[src/rtl/msdap_filter_sequencer_if.sv]
// Bundles the sequencer's control, memory-read and result signals.
// The sequencer side uses the slave modport; the controller / memory side
// (sample writer, rj/coeff/data memories, result consumer) uses master.
interface msdap_filter_sequencer_if;
  logic        clear;
  logic        start;
  logic [7:0]  newest_addr;
  logic [3:0]  rj_addr;
  logic [15:0] rj_data;
  logic [8:0]  coeff_addr;
  logic [15:0] coeff_data;
  logic [7:0]  read_addr;
  logic [15:0] data_in;
  logic [39:0] y_out;
  logic        y_valid;
  logic        busy;
  logic        overrun;

  modport master (
    output clear, start, newest_addr, rj_data, coeff_data, data_in,
    input  rj_addr, coeff_addr, read_addr, y_out, y_valid, busy, overrun
  );

  modport slave (
    input  clear, start, newest_addr, rj_data, coeff_data, data_in,
    output rj_addr, coeff_addr, read_addr, y_out, y_valid, busy, overrun
  );
endinterface

[src/rtl/msdap_filter_sequencer.sv]
// Per-channel MSDAP filter sequencer. For every new sample it walks the 16
// rj group counts, reads one coefficient per cycle, fetches the delayed
// sample from the circular data memory and builds the shift-and-add result:
// each group's partial sum is added to y and the total halved, so group j
// ends up weighted by 2^-(16-j). All memory reads are combinational.
module msdap_filter_sequencer (
  input logic                     clk,
  input logic                     rst_n,
  msdap_filter_sequencer_if.slave bus
);

  typedef enum logic [2:0] {
    IDLE,
    LOAD_RJ,
    ACCUM,
    SHIFT,
    DONE
  } seqState_t;

  seqState_t   r_state;
  seqState_t   w_nextState;

  logic [7:0]  r_base;
  logic [3:0]  r_j;
  logic [8:0]  r_c;
  logic [8:0]  r_cnt;
  logic [39:0] r_u;
  logic [39:0] r_y;
  logic [39:0] r_yOut;
  logic        r_yValid;
  logic        r_overrun;

  logic [3:0]  w_rjAddr;
  logic [8:0]  w_coeffAddr;
  logic [7:0]  w_readAddr;
  logic [7:0]  w_tapAddr;
  logic [39:0] w_operand;
  logic [39:0] w_ySum;
  logic [39:0] w_yNext;
  logic        w_unused;

  // Only the low nine rj bits and the low nine coefficient bits carry meaning.
  assign w_unused = ^{bus.rj_data[15:9], bus.coeff_data[15:9]};

  // Delayed sample address wraps naturally in the 256-entry circular buffer.
  assign w_tapAddr = r_base - bus.coeff_data[7:0];

  // Sample is placed in bits [31:16] so the 16 halvings keep its fraction.
  assign w_operand = {{8{bus.data_in[15]}}, bus.data_in, 16'h0000};

  // Group fold: add the partial sum, then arithmetic shift right by one.
  assign w_ySum  = r_y + r_u;
  assign w_yNext = {w_ySum[39], w_ySum[39:1]};

  // State register, cleared asynchronously so a reset aborts immediately.
  always_ff @(posedge clk or negedge rst_n) begin
    if (!rst_n) begin
      r_state <= IDLE;
    end else begin
      r_state <= w_nextState;
    end
  end

  // Next-state decode and memory address generation.
  always_comb begin
    w_nextState = r_state;
    w_rjAddr    = 4'd0;
    w_coeffAddr = 9'd0;
    w_readAddr  = bus.newest_addr;
    case (r_state)
      IDLE: begin
        if (bus.start) begin
          w_nextState = LOAD_RJ;
        end
      end
      LOAD_RJ: begin
        w_rjAddr    = r_j;
        w_coeffAddr = r_c;
        w_readAddr  = w_tapAddr;
        if (bus.rj_data[8:0] == 9'd0) begin
          w_nextState = SHIFT;
        end else begin
          w_nextState = ACCUM;
        end
      end
      ACCUM: begin
        w_rjAddr    = r_j;
        w_coeffAddr = r_c;
        w_readAddr  = w_tapAddr;
        if (r_cnt == 9'd1) begin
          w_nextState = SHIFT;
        end
      end
      SHIFT: begin
        w_rjAddr    = r_j;
        w_coeffAddr = r_c;
        w_readAddr  = w_tapAddr;
        if (r_j == 4'd15) begin
          w_nextState = DONE;
        end else begin
          w_nextState = LOAD_RJ;
        end
      end
      DONE: begin
        w_rjAddr    = r_j;
        w_coeffAddr = r_c;
        w_readAddr  = w_tapAddr;
        w_nextState = IDLE;
      end
      default: begin
        w_nextState = IDLE;
      end
    endcase
    if (bus.clear) begin
      w_nextState = IDLE;
    end
  end

  // Counters, accumulators, result register and the sticky overrun flag.
  always_ff @(posedge clk or negedge rst_n) begin
    if (!rst_n) begin
      r_base    <= 8'd0;
      r_j       <= 4'd0;
      r_c       <= 9'd0;
      r_cnt     <= 9'd0;
      r_u       <= 40'd0;
      r_y       <= 40'd0;
      r_yOut    <= 40'd0;
      r_yValid  <= 1'b0;
      r_overrun <= 1'b0;
    end else if (bus.clear) begin
      r_base    <= 8'd0;
      r_j       <= 4'd0;
      r_c       <= 9'd0;
      r_cnt     <= 9'd0;
      r_u       <= 40'd0;
      r_y       <= 40'd0;
      r_yOut    <= 40'd0;
      r_yValid  <= 1'b0;
      r_overrun <= 1'b0;
    end else begin
      r_yValid <= 1'b0;
      if (bus.start && (r_state != IDLE)) begin
        r_overrun <= 1'b1;
      end
      case (r_state)
        IDLE: begin
          if (bus.start) begin
            r_base <= bus.newest_addr;
            r_j    <= 4'd0;
            r_c    <= 9'd0;
            r_u    <= 40'd0;
            r_y    <= 40'd0;
          end
        end
        LOAD_RJ: begin
          r_cnt <= bus.rj_data[8:0];
        end
        ACCUM: begin
          if (bus.coeff_data[8]) begin
            r_u <= r_u - w_operand;
          end else begin
            r_u <= r_u + w_operand;
          end
          r_c   <= r_c + 9'd1;
          r_cnt <= r_cnt - 9'd1;
        end
        SHIFT: begin
          r_y <= w_yNext;
          r_u <= 40'd0;
          if (r_j == 4'd15) begin
            r_yOut   <= w_yNext;
            r_yValid <= 1'b1;
          end else begin
            r_j <= r_j + 4'd1;
          end
        end
        default: begin
        end
      endcase
    end
  end

  // Read address is forced to zero while reset is asserted.
  assign bus.read_addr  = rst_n ? w_readAddr : 8'd0;
  assign bus.rj_addr    = w_rjAddr;
  assign bus.coeff_addr = w_coeffAddr;
  assign bus.y_out      = r_yOut;
  assign bus.y_valid    = r_yValid;
  assign bus.busy       = (r_state != IDLE);
  assign bus.overrun    = r_overrun;

endmodule
[src/flat_wrapper.sv]
// flat-port wrapper written by rule: the top's interface ports become plain ports
module msdap_filter_sequencer_flat 
  (clk, rst_n, bus_clear, bus_start, bus_newest_addr, bus_rj_data, bus_coeff_data, bus_data_in, bus_rj_addr, bus_coeff_addr, bus_read_addr, bus_y_out, bus_y_valid, bus_busy, bus_overrun);
  msdap_filter_sequencer_if bus_i ();
  input logic clk;
  input logic rst_n;
  input wire logic [$bits(bus_i.clear)-1:0] bus_clear;
  input wire logic [$bits(bus_i.start)-1:0] bus_start;
  input wire logic [$bits(bus_i.newest_addr)-1:0] bus_newest_addr;
  input wire logic [$bits(bus_i.rj_data)-1:0] bus_rj_data;
  input wire logic [$bits(bus_i.coeff_data)-1:0] bus_coeff_data;
  input wire logic [$bits(bus_i.data_in)-1:0] bus_data_in;
  output wire logic [$bits(bus_i.rj_addr)-1:0] bus_rj_addr;
  output wire logic [$bits(bus_i.coeff_addr)-1:0] bus_coeff_addr;
  output wire logic [$bits(bus_i.read_addr)-1:0] bus_read_addr;
  output wire logic [$bits(bus_i.y_out)-1:0] bus_y_out;
  output wire logic [$bits(bus_i.y_valid)-1:0] bus_y_valid;
  output wire logic [$bits(bus_i.busy)-1:0] bus_busy;
  output wire logic [$bits(bus_i.overrun)-1:0] bus_overrun;
  assign bus_i.clear = bus_clear;
  assign bus_i.start = bus_start;
  assign bus_i.newest_addr = bus_newest_addr;
  assign bus_i.rj_data = bus_rj_data;
  assign bus_i.coeff_data = bus_coeff_data;
  assign bus_i.data_in = bus_data_in;
  assign bus_rj_addr = bus_i.rj_addr;
  assign bus_coeff_addr = bus_i.coeff_addr;
  assign bus_read_addr = bus_i.read_addr;
  assign bus_y_out = bus_i.y_out;
  assign bus_y_valid = bus_i.y_valid;
  assign bus_busy = bus_i.busy;
  assign bus_overrun = bus_i.overrun;
  msdap_filter_sequencer u_core (.clk(clk), .rst_n(rst_n), .bus(bus_i));
endmodule
[config.mk]
export PLATFORM = asap7
export DESIGN_NAME = msdap_filter_sequencer_flat
export DESIGN_NICKNAME = d
export VERILOG_FILES = /design/src/rtl/msdap_filter_sequencer_if.sv /design/src/rtl/msdap_filter_sequencer.sv /design/src/flat_wrapper.sv
export SDC_FILE = /design/constraint.sdc
export NUM_CORES = 1
export LEC_CHECK = 0
export BUFFER_PORTS_ARGS = -buffer_cell BUFx2_ASAP7_75t_R
export CORE_ASPECT_RATIO = 0.8
export CORE_MARGIN = 2.5
export CORE_UTILIZATION = 48
export CORNER = BC
export CTS_CLUSTER_SIZE = 14
export DETAILED_ROUTE_END_ITERATION = 8
export PLACE_DENSITY = 0.75
export REMOVE_ABC_BUFFERS = 1
export SYNTH_ARGS = -nofsm -noshare
export SYNTH_HDL_FRONTEND = slang
export SYNTH_SLANG_ARGS = --single-unit
[constraint.sdc]
# times in ps, capacitances in fF
create_clock -name clk -period 790 [get_ports clk]
set_input_delay 39.5 -clock clk [delete_from_list [all_inputs] [get_ports clk]]
set_output_delay 39.5 -clock clk [all_outputs]
set_load 0.5 [all_outputs]
# --- After elaboration in Yosys (flattened, before gate mapping) ---
# Cells that the tools add are included.
classes:
  n_eq_ne: 9
  muxes: 36
  order_cmp: 0
  reduce_logical: 21
  n_div: 0
  bitwise: 0
  add_sub_neg: 7
  shifts: 0
  multipliers: 0
op_table:
  columns: ["operator", "n"]
  rows:
  - ["$mux 40", 7]
  - ["$pmux 40 s3", 1]
  - ["$add 40x40->40", 2]
  - ["$pmux 40 s2", 1]
  - ["$mux 8", 5]
  - ["$sub 40x40->40", 1]
  - ["$mux 9", 4]
  - ["$pmux 9 s2", 2]
  - ["$mux 4", 4]
  - ["$mux 3", 4]
  - ["$pmux 3 s4", 1]
  - ["$reduce_and 2->1", 6]
  - ["$reduce_bool 3->1", 4]
  - ["$reduce_bool 2->1", 5]
  - ["$add 9x1->9 const B", 1]
  - ["$eq 9x1->1 const B", 1]
  - ["$logic_not 9->1", 1]
  - ["$sub 9x1->9 const B", 1]
  - ["$pmux 4 s2", 1]
  - ["$sub 8x8->8", 1]
  - ["$eq 3x2->1 const B", 2]
  - ["$mux 1", 6]
  - ["$ne 3x3->1 const B", 2]
  - ["$add 4x1->4 const B", 1]
  - ["other kinds (9)", 9]
totals:
  memories: 0
  rom_bits: 0
  elab_cells: 83
  out_inout_bits: 64
  ram_bits: 0
  input_bits: 60
  ff_bits: 155
  latchBits: 0

# --- Longest topological paths before layout ---
# Gate-level depths: netlist of the first run.
logic_depth:
  ltp_word: 4
  depth_mapped: 16
  mapped_depth_nobuf: 16

# --- Worst setup path before layout of the first run ---
# OpenSTA, ideal clock, no wires.
synth_timing:
  path_kind: "input to register"
  start: "input bus_coeff_data[8]"
  end: "register u_core.r_u[38]"
  cell_stages: 16
  setup_ps: 14.6
  arrival_ps: 350.1
  required_ps: 775.4
  n_path_buf: 4
  setup_slack_ps: 425.3
  path_cell_list: "BUFx2 INVx1 BUFx2 BUFx3 NAND2x1 XNOR2x2 FAx1 AO32x1 MAJx2 AO22x1 NAND2x1 AO21x1 BUFx2 AND4x1 OR5x1 OA21x2"
synth_via:
  elab_chain_cells: 3
synth_lines:
  columns: ["item", "line", "rtl"]
  rows:
  - ["start: declaration", "flat_wrapper.sv:11", "input wire logic [$bits(bus_i.coeff_data)-1:0] bus_coeff_data;"]
  - ["$mux 40", "msdap_filter_sequencer.sv:160", "if (bus.coeff_data[8]) begin"]
  - ["$pmux 40 s3", "msdap_filter_sequencer.sv:146", "case (r_state)"]
  - ["$mux 40", "msdap_filter_sequencer.sv:131", "end else if (bus.clear) begin"]
  - ["end signal: assignment", "msdap_filter_sequencer.sv:161", "r_u <= r_u - w_operand;"]
  - ["end signal: assignment", "msdap_filter_sequencer.sv:163", "r_u <= r_u + w_operand;"]
  - ["end: declaration", "msdap_filter_sequencer.sv:27", "logic [39:0] r_u;"]
# Every way passes these cells.
# A chain may end at the register's enable or synchronous reset.

# --- Worst setup path in the final report of the first run ---
layout_timing:
  start: "register u_core.r_base[0]"
  end: "output bus_read_addr[7]"
layout_via:
  elab_chain_cells: 3
layout_lines:
  columns: ["item", "line", "rtl"]
  rows:
  - ["start: declaration", "msdap_filter_sequencer.sv:23", "logic [7:0] r_base;"]
  - ["start signal: assignment", "msdap_filter_sequencer.sv:149", "r_base <= bus.newest_addr;"]
  - ["$sub 8x8->8", "msdap_filter_sequencer.sv:46", "assign w_tapAddr = r_base - bus.coeff_data[7:0];"]
  - ["$mux 8", "msdap_filter_sequencer.sv:70", "case (r_state)"]
  - ["$mux 8", "msdap_filter_sequencer.sv:185", "assign bus.read_addr = rst_n ? w_readAddr : 8'd0;"]
  - ["end: declaration", "flat_wrapper.sv:15", "output wire logic [$bits(bus_i.read_addr)-1:0] bus_read_addr;"]
# Every way passes these cells.

==> results.cfg, run 1 <==
[routing]
routed_via_density = 7.63
drtIter0Drc = 257
drc = 0
wirelength_mm = 3.13
wire_per_inst_microns = 2.20
routed-via-count = 10867
final_antenna_net_count = 0
wl_m2_mm = 1.17
firstDrtPassIters = 3
m4_length_microns = 372
wl_m3_mm = 1.48

[power]
p_int_uw = 611
swShare_pct = 36.6
vdd_drop_max_mv = 2.32
clkPwrFrac_pct = 33.6
power_frac_comb_pct = 40.8
seqPwrFrac_pct = 25.6
powerDensity_nw_per_um2 = 5700
power.leakage_nw = 92.6
p_switching_uw = 353

[die]
die_y_microns = 20.8
dieArea_sq_um = 516
core_sq_um = 303
ios = 124
die_w_microns = 24.8
rows = 57
start_util_pct = 49.5

[clock_tree]
cts_tree = built
cts_sinks = 136
clock_latency_ps = 63
cts_root_buf = BUFx4
htree_levels = 4
clk_path_buf_depth = 2
cts_buffers = 17
path_clk_slew_ps = 12

[synth]
synthTopCellsByArea = DFFASRHQNx1 34%, XNOR2x2 5.4%, OAI22x1 5.0%, XOR2x2 4.6%, AO21x1 4.3%
yosysTopAreaCell = DFFASRHQNx1
synth.distinct_cells = 40
yosys_warnings = 1
synth-seq-area-share_pct = 34.3
synth_area_sq_um = 150
ys_async_sr_fraction_pct = 100
yosysTopAreaCellShare_pct = 34.3
ys_seq_elements = 136
synth_flop_cell = DFFASRHQNx1
postSynthAreaPerCell_sq_um = 0.137
synthCells = 1093

[sta]
worst_pin_slew_ps = 208
whs_ps = 3.82
setup-violations-final = 0
post-route-min-period_ps = 437
tns_ps = 0
slew_headroom_pct = 35.1
fin_skew_ps = 3.76
layout_worst_path_cycle_share_pct = 55.3
fin_ws_ps = 353
finalHoldViolCount = 0
fmax_ghz = 2.29
rsz0062_at_grt = no
maxSlewViolCount = 0

[placed_design]
place_congestion = 0.544
pre_cts_slack_ps = 341
dp_hpwl_mm = 2.31
io_buffer_count = 109

[setup_path]
rr_endpoint = u_core.r_j[2]
cp-end-kind = primary output
reg2reg_from = u_core.r_state[2]
critical_path_required_ps = 751
ff2ff_setup_slack_ps = 404
slowest_stage = DFFASRHQNx1
critPathLaunch = u_core.r_base[0]
cp_cell_sequence = NAND2x1, FAx1, FAx1, INVx1, FAx1, INVx1, FAx1, INVx1, FAx1, INVx1, FAx1, XNOR2x2, XNOR2x2, AND2x2, AO21x1, AND2x2, BUFx2
endpoint = bus_read_addr[7]
cpMostUsedCell = FAx1
rr_worst_depth = 8
max_stage_delay_ps = 47
start_kind = flip-flop
critPathKind = reg2out
worst_ep_arrival_time_ps = 398
cp_max_fo = 3

[layout]
diodes = 0
n_fill_cell = 1546
seq_area_sq_um = 51.6
final_util_pct = 55.7
finalNetCount = 1365
drive_above_1_share_pct = 35.9
multi_input_area_sq_um = 88.1
area_growth_pct = 12.6

[global_routing]
grt_pass1_wl_mm = 4.92
grt_pass1_vias = 9531
overflow = 0
track_usage_pct = 7.16
grt_max_degree = 77

[status]
status = finished clean

[flow_run]
drv_cap = 0

[min_path]
hp-class = in2reg
sequential cells by signal, indices dropped and copies added, names as in the netlist:
signal / flops
u_core.r_cnt: 9
u_core.r_c: 9
u_core.r_y: 38
u_core.bus.y_valid: 1
u_core.r_state: 3
u_core.r_j: 4
u_core.r_u: 24
u_core.bus.y_out: 39
u_core.bus.overrun: 1
u_core.r_base: 8
worst max-delay path, delay by kind of cell (launching register included):
| kind | cells | cell delay, ps |
|---|---|---|
| adders and majority gates | 6 | 111 |
| AOI/OAI and AO/OA | 1 | 15 |
| buffers and inverters | 5 | 64 |
| xor gates and xnor gates | 2 | 50 |
| and+or+nand+nor | 3 | 48 |
| DFF | 1 | 47 |
Yosys cell counts (5+ instances only):
cell and n:
NAND2x1 43, AOI22x1 8, AO32x1 17, XOR2x2 43, AND3x1 54, AND4x1 15, BUFx2 67, AO21x1 74
OR4x1 21, FAx1 7, NOR3x1 7, OA21x2 44, NOR2x1 35, XNOR2x2 51, AND2x2 66, OA31x2 10
OAI21x1 44, MAJx2 33, OR3x1 56, OR5x1 5, OAI22x1 51, OA211x2 18, INVx1 105, OR2x2 40
AOI21x1 9, DFFASRHQNx1 136
placed cells by master, fill, tap and decap left out, types with 40 or more instances in the layout:
master / count
AND2x2: 66
AND3x1: 54
AO21x1: 74
BUFx2: 119
DFFASRHQNx1: 136
INVx1: 105
NAND2x1: 43
OA21x2: 44
OAI21x1: 44
OAI22x1: 51
OR2x2: 40
OR3x1: 56
TIEHIx1: 136
XNOR2x2: 51
XOR2x2: 43
per-stage QoR:
step | std cells | total power, mW | cell area (sq um)
finish | 1425 | 0.964 | 169
global route | 1425 | 0.995 | 169
detailed placement | 1383 | 0.640 | 162
CTS | 1424 | 0.965 | 169
global placement | 1383 | 0.637 | 162
floorplan | 1154 | 0.577 | 150
worst min path at each step:
stage	from	to	slack, ps	depth (start not counted)
detailed placement	u_core.bus.y_out[15]	u_core.bus.y_out[15]	38	1
finish	bus_rj_data[5]	u_core.r_cnt[5]	4	3
global placement	u_core.bus.y_out[15]	u_core.bus.y_out[15]	38	1
global route	bus_rj_data[5]	u_core.r_cnt[5]	0.8	3
CTS	bus_rj_data[5]	u_core.r_cnt[5]	2	3
floorplan	rst_n	u_core.bus.overrun	23	0
final cells by class:
cell class / count / share of cell area (%)
Sequential cell: 136 / 30.5
Clock buffer: 31 / 3.69
Tie cell: 136 / 3.52
Clock inverter: 1 / 0.0431
Inverter: 105 / 2.72
Tap cell: 114 / 1.97
Timing Repair Buffer: 125 / 5.45
Multi-Input combinational cell: 777 / 52.1
power groups by stage:
| stage | sequential [mW] | combinational [mW] | clock, mW |
|---|---|---|---|
| floorplan | 0.242 | 0.335 | 0 |
| global placement | 0.249 | 0.388 | 0 |
| detailed placement | 0.250 | 0.390 | 0 |
| CTS | 0.246 | 0.392 | 0.326 |
| global route | 0.249 | 0.410 | 0.335 |
| finish | 0.246 | 0.393 | 0.324 |
logic make-up (layout without fill, tap and decap cells):
kind of cell    Yosys count  count (layout)  share of synthesized area [%]
flops                   136             136                           34.3
fa+ha+maj                40              40                           3.84
other cells               1             136                         0.0291
compound gates          294             294                           23.4
xor+xnor                 94              94                           10.0
simple gates            349             349                           21.3
buf+inv                 179             262                           6.97
per-layer routing:
layer  global-route usage [%]  share of wire [%]
M7                          0                  0
M6                          0                  0
M5                       1.64                3.3
M4                       3.02                 12
M3                       13.6                 47
M2                       16.7                 37
timing repair:
item	in CTS	in global routing
setup buffers	0	0
hold buffers	9	1
hold endpoints to repair	9	3
resized for setup	0	0
(Power assumes the default switching activity.)
==> inputs of run 2 (changes only) <==
PLACE_DENSITY = 0.78   (was 0.75)
clock period = 385 ps   (was 790 ps; I/O delays follow)
==> run 2 against run 1 <==
Effect of this change: the flow now finishes with violations (setup timing); register-to-register slack got worse by 340 ps; die area unchanged; final cell count increased by 2.7%; clock-buffer cell count decreased by 8; critical endpoint unchanged; largest power group unchanged.
==> results.cfg, run 2 (same netlist as run 1, synthesis figures left out) <==
[routing]
wl_m2_mm = 1.18
final_antenna_net_count = 0
drc = 0
firstDrtPassIters = 4
wire_per_inst_microns = 2.22
wirelength_mm = 3.25
drtIter0Drc = 301
routed_via_density = 7.69
routed-via-count = 11251
wl_m3_mm = 1.56
highest_layer = M5
m4_length_microns = 392

[power]
p_switching_uw = 747
power_frac_comb_pct = 43.7
seqPwrFrac_pct = 25.8
p_int_mw = 1.17
powerDensity_nw_per_um2 = 11200
clkPwrFrac_pct = 30.4
power.leakage_nw = 94.4
vdd_drop_max_mv = 4.69
swShare_pct = 39.0

[status]
status = finished, violations left
violations = setup timing

[clock_tree]
cts_buffers = 17
clock_latency_ps = 64
htree_levels = 4
cts_root_buf = BUFx4
cts_tree = built
cts_sinks = 136
clk_path_buf_depth = 2
path_clk_slew_ps = 12

[sta]
whs_ps = 2.68
post-route-min-period_ps = 409
fin_skew_ps = 5.58
worst_pin_slew_ps = 141
maxSlewViolCount = 0
fmax_ghz = 2.44
setup-violations-final = 1
finalHoldViolCount = 0
fin_ws_ps = -24.3
slew_headroom_pct = 55.9
layout_worst_path_cycle_share_pct = 106
rsz0062_at_grt = yes

[placed_design]
pre_cts_slack_ps = 19.6
place_area_sq_um = 163
place_congestion = 0.553
dp_hpwl_mm = 2.40
io_buffer_count = 109

[layout]
diodes = 0
final_util_pct = 56.5
final_cell_mix = 145 x BUFx2, 136 x DFFASRHQNx1, 136 x TIEHIx1, 105 x INVx1, 74 x AO21x1
drive_above_1_share_pct = 37.8
area_growth_pct = 14.1
stdcell_area_sq_um = 171
largest_reg_flops = 39
finalNetCount = 1405
final_common_cell = BUFx2

[global_routing]
track_usage_pct = 7.41
overflow = 0
grt_pass1_vias = 10031
grt_pass1_wl_mm = 5.10
grt_max_degree = 58

[setup_path]
critPathLaunch = u_core.r_base[0]
start_kind = flip-flop
cp_max_fo = 2
worst_ep_arrival_time_ps = 390
critPathKind = reg2out
cp-end-kind = primary output
reg2reg_from = u_core.r_u[18]
critical_path_required_ps = 366

[min_path]
hp-class = in2reg
hold_path_startpoint = bus_rj_data[8]

[die]
ios = 124
start_util_pct = 49.5
dieArea_sq_um = 516
core_sq_um = 303
rows = 57
die_w_microns = 24.8
die_y_microns = 20.8

[flow_run]
drv_cap = 0
## run 2: critical path: stages (launching register included)
cell	delay [ps]
DFFASRHQNx1	46
NAND2x1	17
FAx1	20
FAx1	20
INVx1	13
FAx1	17
INVx1	13
FAx1	17
INVx1	12
FAx1	17
INVx1	12
FAx1	19
XNOR2x2	26
XNOR2x2	24
AND2x2	13
AO21x1	15
AND2x2	14
BUFx3	12
## run 2: final timing paths
check / slack (ps) / depth (start not counted) / end
max: -24 / 17 / bus_read_addr[7]
min: 3 / 5 / u_core.r_state[0]
max reg2reg: 61 / 10 / u_core.r_u[38]
min reg2reg: 38 / 1 / u_core.bus.y_out[28]
max in group asynchronous: 324 / 3 / u_core.r_c[2]
min in group asynchronous: 4 / 3 / u_core.r_u[33]
## run 2: timing repair
action,CTS,global route
setup buffers,2,0
resized for setup,1,0
pin swaps,1,0
hold endpoints to repair,49,0
hold buffers,38,0
endpoints found under the setup margin,1,1
## run 2: power groups by stage
stage                     clock [mW]  sequential (mW)  combinational [mW]
after floorplan                    0            0.496               0.688
after global placement             0            0.501               0.812
after detailed placement           0            0.501               0.821
after CTS                      0.586            0.494               0.834
after global routing           0.603            0.501               0.872
final                          0.583            0.495               0.838
## run 2: layout make-up
type                    count  area [sq um]
fillers                  1497           132
multi-input cells         777          88.1
flip-flops and latches    136          51.6
repair buffers            165          12.5
tie cells                 136          5.95
clock buffers              23          4.71
inverters                 105          4.59
well taps                 114          3.32
clock inverters             8         0.685
## run 2: through the flow
| stage | power (mW) | setup TNS, ps | instances |
|---|---|---|---|
| floorplan | 1.18 | 0 | 1154 |
| global placement | 1.31 | 0 | 1393 |
| detailed placement | 1.32 | 0 | 1393 |
| CTS | 1.91 | -25.5 | 1464 |
| global route | 1.98 | -38.9 | 1464 |
| finish | 1.92 | -24.3 | 1464 |
## run 2: per-layer routing
layer | GRT usage [%] | vias to the layer above
M7 | 0 | -
M6 | 0 | 0
M5 | 1.88 | 0
M4 | 2.49 | 89
M3 | 14.6 | 750
M2 | 17.2 | 6274
M1 | - | 4138
==> inputs of run 3 (changes only) <==
CORE_MARGIN = not set   (was 2.5)
==> run 3 against run 2 <==
Effect of this change: non-clock buffer count is 6 higher; flip-flop and latch count stayed put; cell area is 0.47% higher; hold slack worse by 1.3 ps; wire length is 5.7% lower; the run still ends with setup timing unresolved; utilization is 0.71 points lower; critical path type unchanged; maximum frequency is 2.5% lower; total power is 0.98% higher; global-route usage is 2.2 points higher; first-iteration DRC count is 12% lower; highest routed layer unchanged.
==> results.cfg, run 3 (same netlist as run 1, synthesis figures left out) <==
[status]
status = finished, violations left
violations = setup timing

[clock_tree]
cts_root_buf = BUFx4
cts_tree = built
clk_path_buf_depth = 2
cts_sinks = 136
cts_buffers = 17
htree_levels = 4
path_clk_slew_ps = 12
clock_latency_ps = 63

[setup_path]
reg2reg_from = u_core.r_u[26]
cpMostUsedCell = FAx1
start_kind = flip-flop
worst-path-buf-inv = 5
worst_ep_arrival_time_ps = 400
path_delay_family = adder cells
cp_max_fo = 2
ff2ff_setup_slack_ps = 60
rr_endpoint = u_core.r_u[34]
critical_path_required_ps = 366
endpoint = bus_read_addr[7]
critPathLaunch = u_core.r_base[0]
slowest_stage = DFFASRHQNx1
cp_cell_sequence = NAND2x1, FAx1, FAx1, INVx1, FAx1, INVx1, FAx1, INVx1, FAx1, INVx1, FAx1, XNOR2x2, XNOR2x2, AND2x2, AO21x1, AND2x2, BUFx3
rr_worst_depth = 10
max_stage_delay_ps = 46
cp.depth = 17
critPathKind = reg2out
cp-end-kind = primary output

[layout]
final_common_cell = BUFx2
n_fill_cell = 1570
area_growth_pct = 14.7
drive_above_1_share_pct = 38.1
diodes = 0
finalNetCount = 1411
final_cell_mix = 151 x BUFx2, 136 x DFFASRHQNx1, 136 x TIEHIx1, 105 x INVx1, 74 x AO21x1
largest_reg_flops = 39

[routing]
routed_via_density = 7.51
drc = 0
routed-via-count = 11059
wire_per_inst_microns = 2.08
wirelength_mm = 3.06
final_antenna_net_count = 0
drtIter0Drc = 265
firstDrtPassIters = 4

[power]
p_switching_uw = 733
clkPwrFrac_pct = 31.3
power_frac_comb_pct = 43.0
vdd_drop_max_mv = 3.96
power.leakage_nw = 95.1
p_int_mw = 1.20
powerDensity_nw_per_um2 = 11200
swShare_pct = 37.9
seqPwrFrac_pct = 25.8

[global_routing]
track_usage_pct = 9.59
grt_max_degree = 75
overflow = 0
grt_pass1_vias = 10115
grt_pass1_wl_mm = 4.97

[sta]
setup-violations-final = 1
post-route-min-period_ps = 420
layout_worst_path_cycle_share_pct = 109
slew_headroom_pct = 8.12
fmax_ghz = 2.38
fin_skew_ps = 3.88
worst_pin_slew_ps = 294
finalHoldViolCount = 0
tns_ps = -34.7
fin_ws_ps = -34.7
rsz0062_at_grt = yes
maxSlewViolCount = 0

[die]
rows = 58
die_y_microns = 17.8
ios = 124
dieArea_sq_um = 388
start_util_pct = 48.6
die_w_microns = 21.8
core_sq_um = 309

[flow_run]
drv_cap = 0

[placed_design]
dp_hpwl_mm = 2.25
place_congestion = 0.566
io_buffer_count = 109
pre_cts_slack_ps = 21.0

[min_path]
hp-class = in2async
## run 3: cell count changes in the layout (fill, tap and decap cells not counted), sizes merged
| cell | previous run | this run |
|---|---|---|
| BUF | 188 | 200 |
| INV | 113 | 108 |
## run 3: worst register-to-register path, stage by stage (launching register included)
cell	delay [ps]
DFFASRHQNx1	68
XOR2x2	36
NOR2x1	7
AO32x1	26
NAND2x1	10
OR5x1	32
OA211x2	27
AO21x1	40
AO21x1	32
AO32x1	24
AO22x1	19
## run 3: worst min-delay path by stage
stage,endpoint,slack [ps],cells after the start
5_1_grt,u_core.r_base[3],0.2,5
3_5_place_dp,u_core.bus.y_out[21],38,1
3_3_place_gp,u_core.bus.y_out[21],38,1
4_1_cts,u_core.r_state[0],0.1,5
2_1_floorplan,u_core.bus.overrun,2,0
6_report,u_core.r_base[2],1,3
## run 3: per-stage QoR
| step | cells | utilization (%) | total power, mW | hold WS (ps) | cell area [sq um] |
|---|---|---|---|---|---|
| after detailed placement | 1397 | 52.9 | 1.32 | 38.3 | 163 |
| final | 1473 | 55.8 | 1.94 | 1.37 | 172 |
| after global routing | 1473 | 55.8 | 2.00 | 0.209 | 172 |
| after CTS | 1470 | 55.7 | 1.93 | 0.136 | 172 |
| after floorplan | 1154 | - | 1.18 | 2.35 | 150 |
| after global placement | 1397 | 52.9 | 1.31 | 37.8 | 163 |
## run 3: layer usage
metal | vias to the layer above | wire length (microns) | GRT usage (%)
M4 | 91 | 293 | 2.42
M5 | 0 | 67 | 1.86
M3 | 643 | 1540 | 19.4
M2 | 6174 | 1160 | 23.1
M1 | 4151 | - | -
M7 | - | 0 | 0
M6 | 0 | 0 | 0
## run 3: power by group through the flow
| stage | registers, mW | logic, mW | clock network (mW) |
|---|---|---|---|
| 4_1_cts | 0.499 | 0.828 | 0.607 |
| 3_5_place_dp | 0.506 | 0.814 | 0 |
| 6_report | 0.499 | 0.832 | 0.605 |
| 2_1_floorplan | 0.496 | 0.688 | 0 |
| 5_1_grt | 0.505 | 0.867 | 0.625 |
| 3_3_place_gp | 0.505 | 0.808 | 0 |
## run 3: layout make-up
class | count | area [sq um] | share of cell area (%)
clock buffers | 29 | 5.39 | 3.13
clock inverters | 3 | 0.262 | 0.152
inverters | 105 | 4.59 | 2.67
multi-input cells | 777 | 88.1 | 51.2
flip-flops and latches | 136 | 51.6 | 29.9
well taps | 116 | 3.38 | 1.96
tie cells | 136 | 5.95 | 3.45
repair buffers | 171 | 13.0 | 7.54
## run 3: what timing repair did
action / CTS / global route
hold buffers: 40 / 2
setup endpoints to repair: 1 / 2
setup buffers: 1 / 1
hold endpoints to repair: 64 / 2
cloned: 0 / 0
gates resized for setup: 1 / 1
pin swaps: 2 / 1
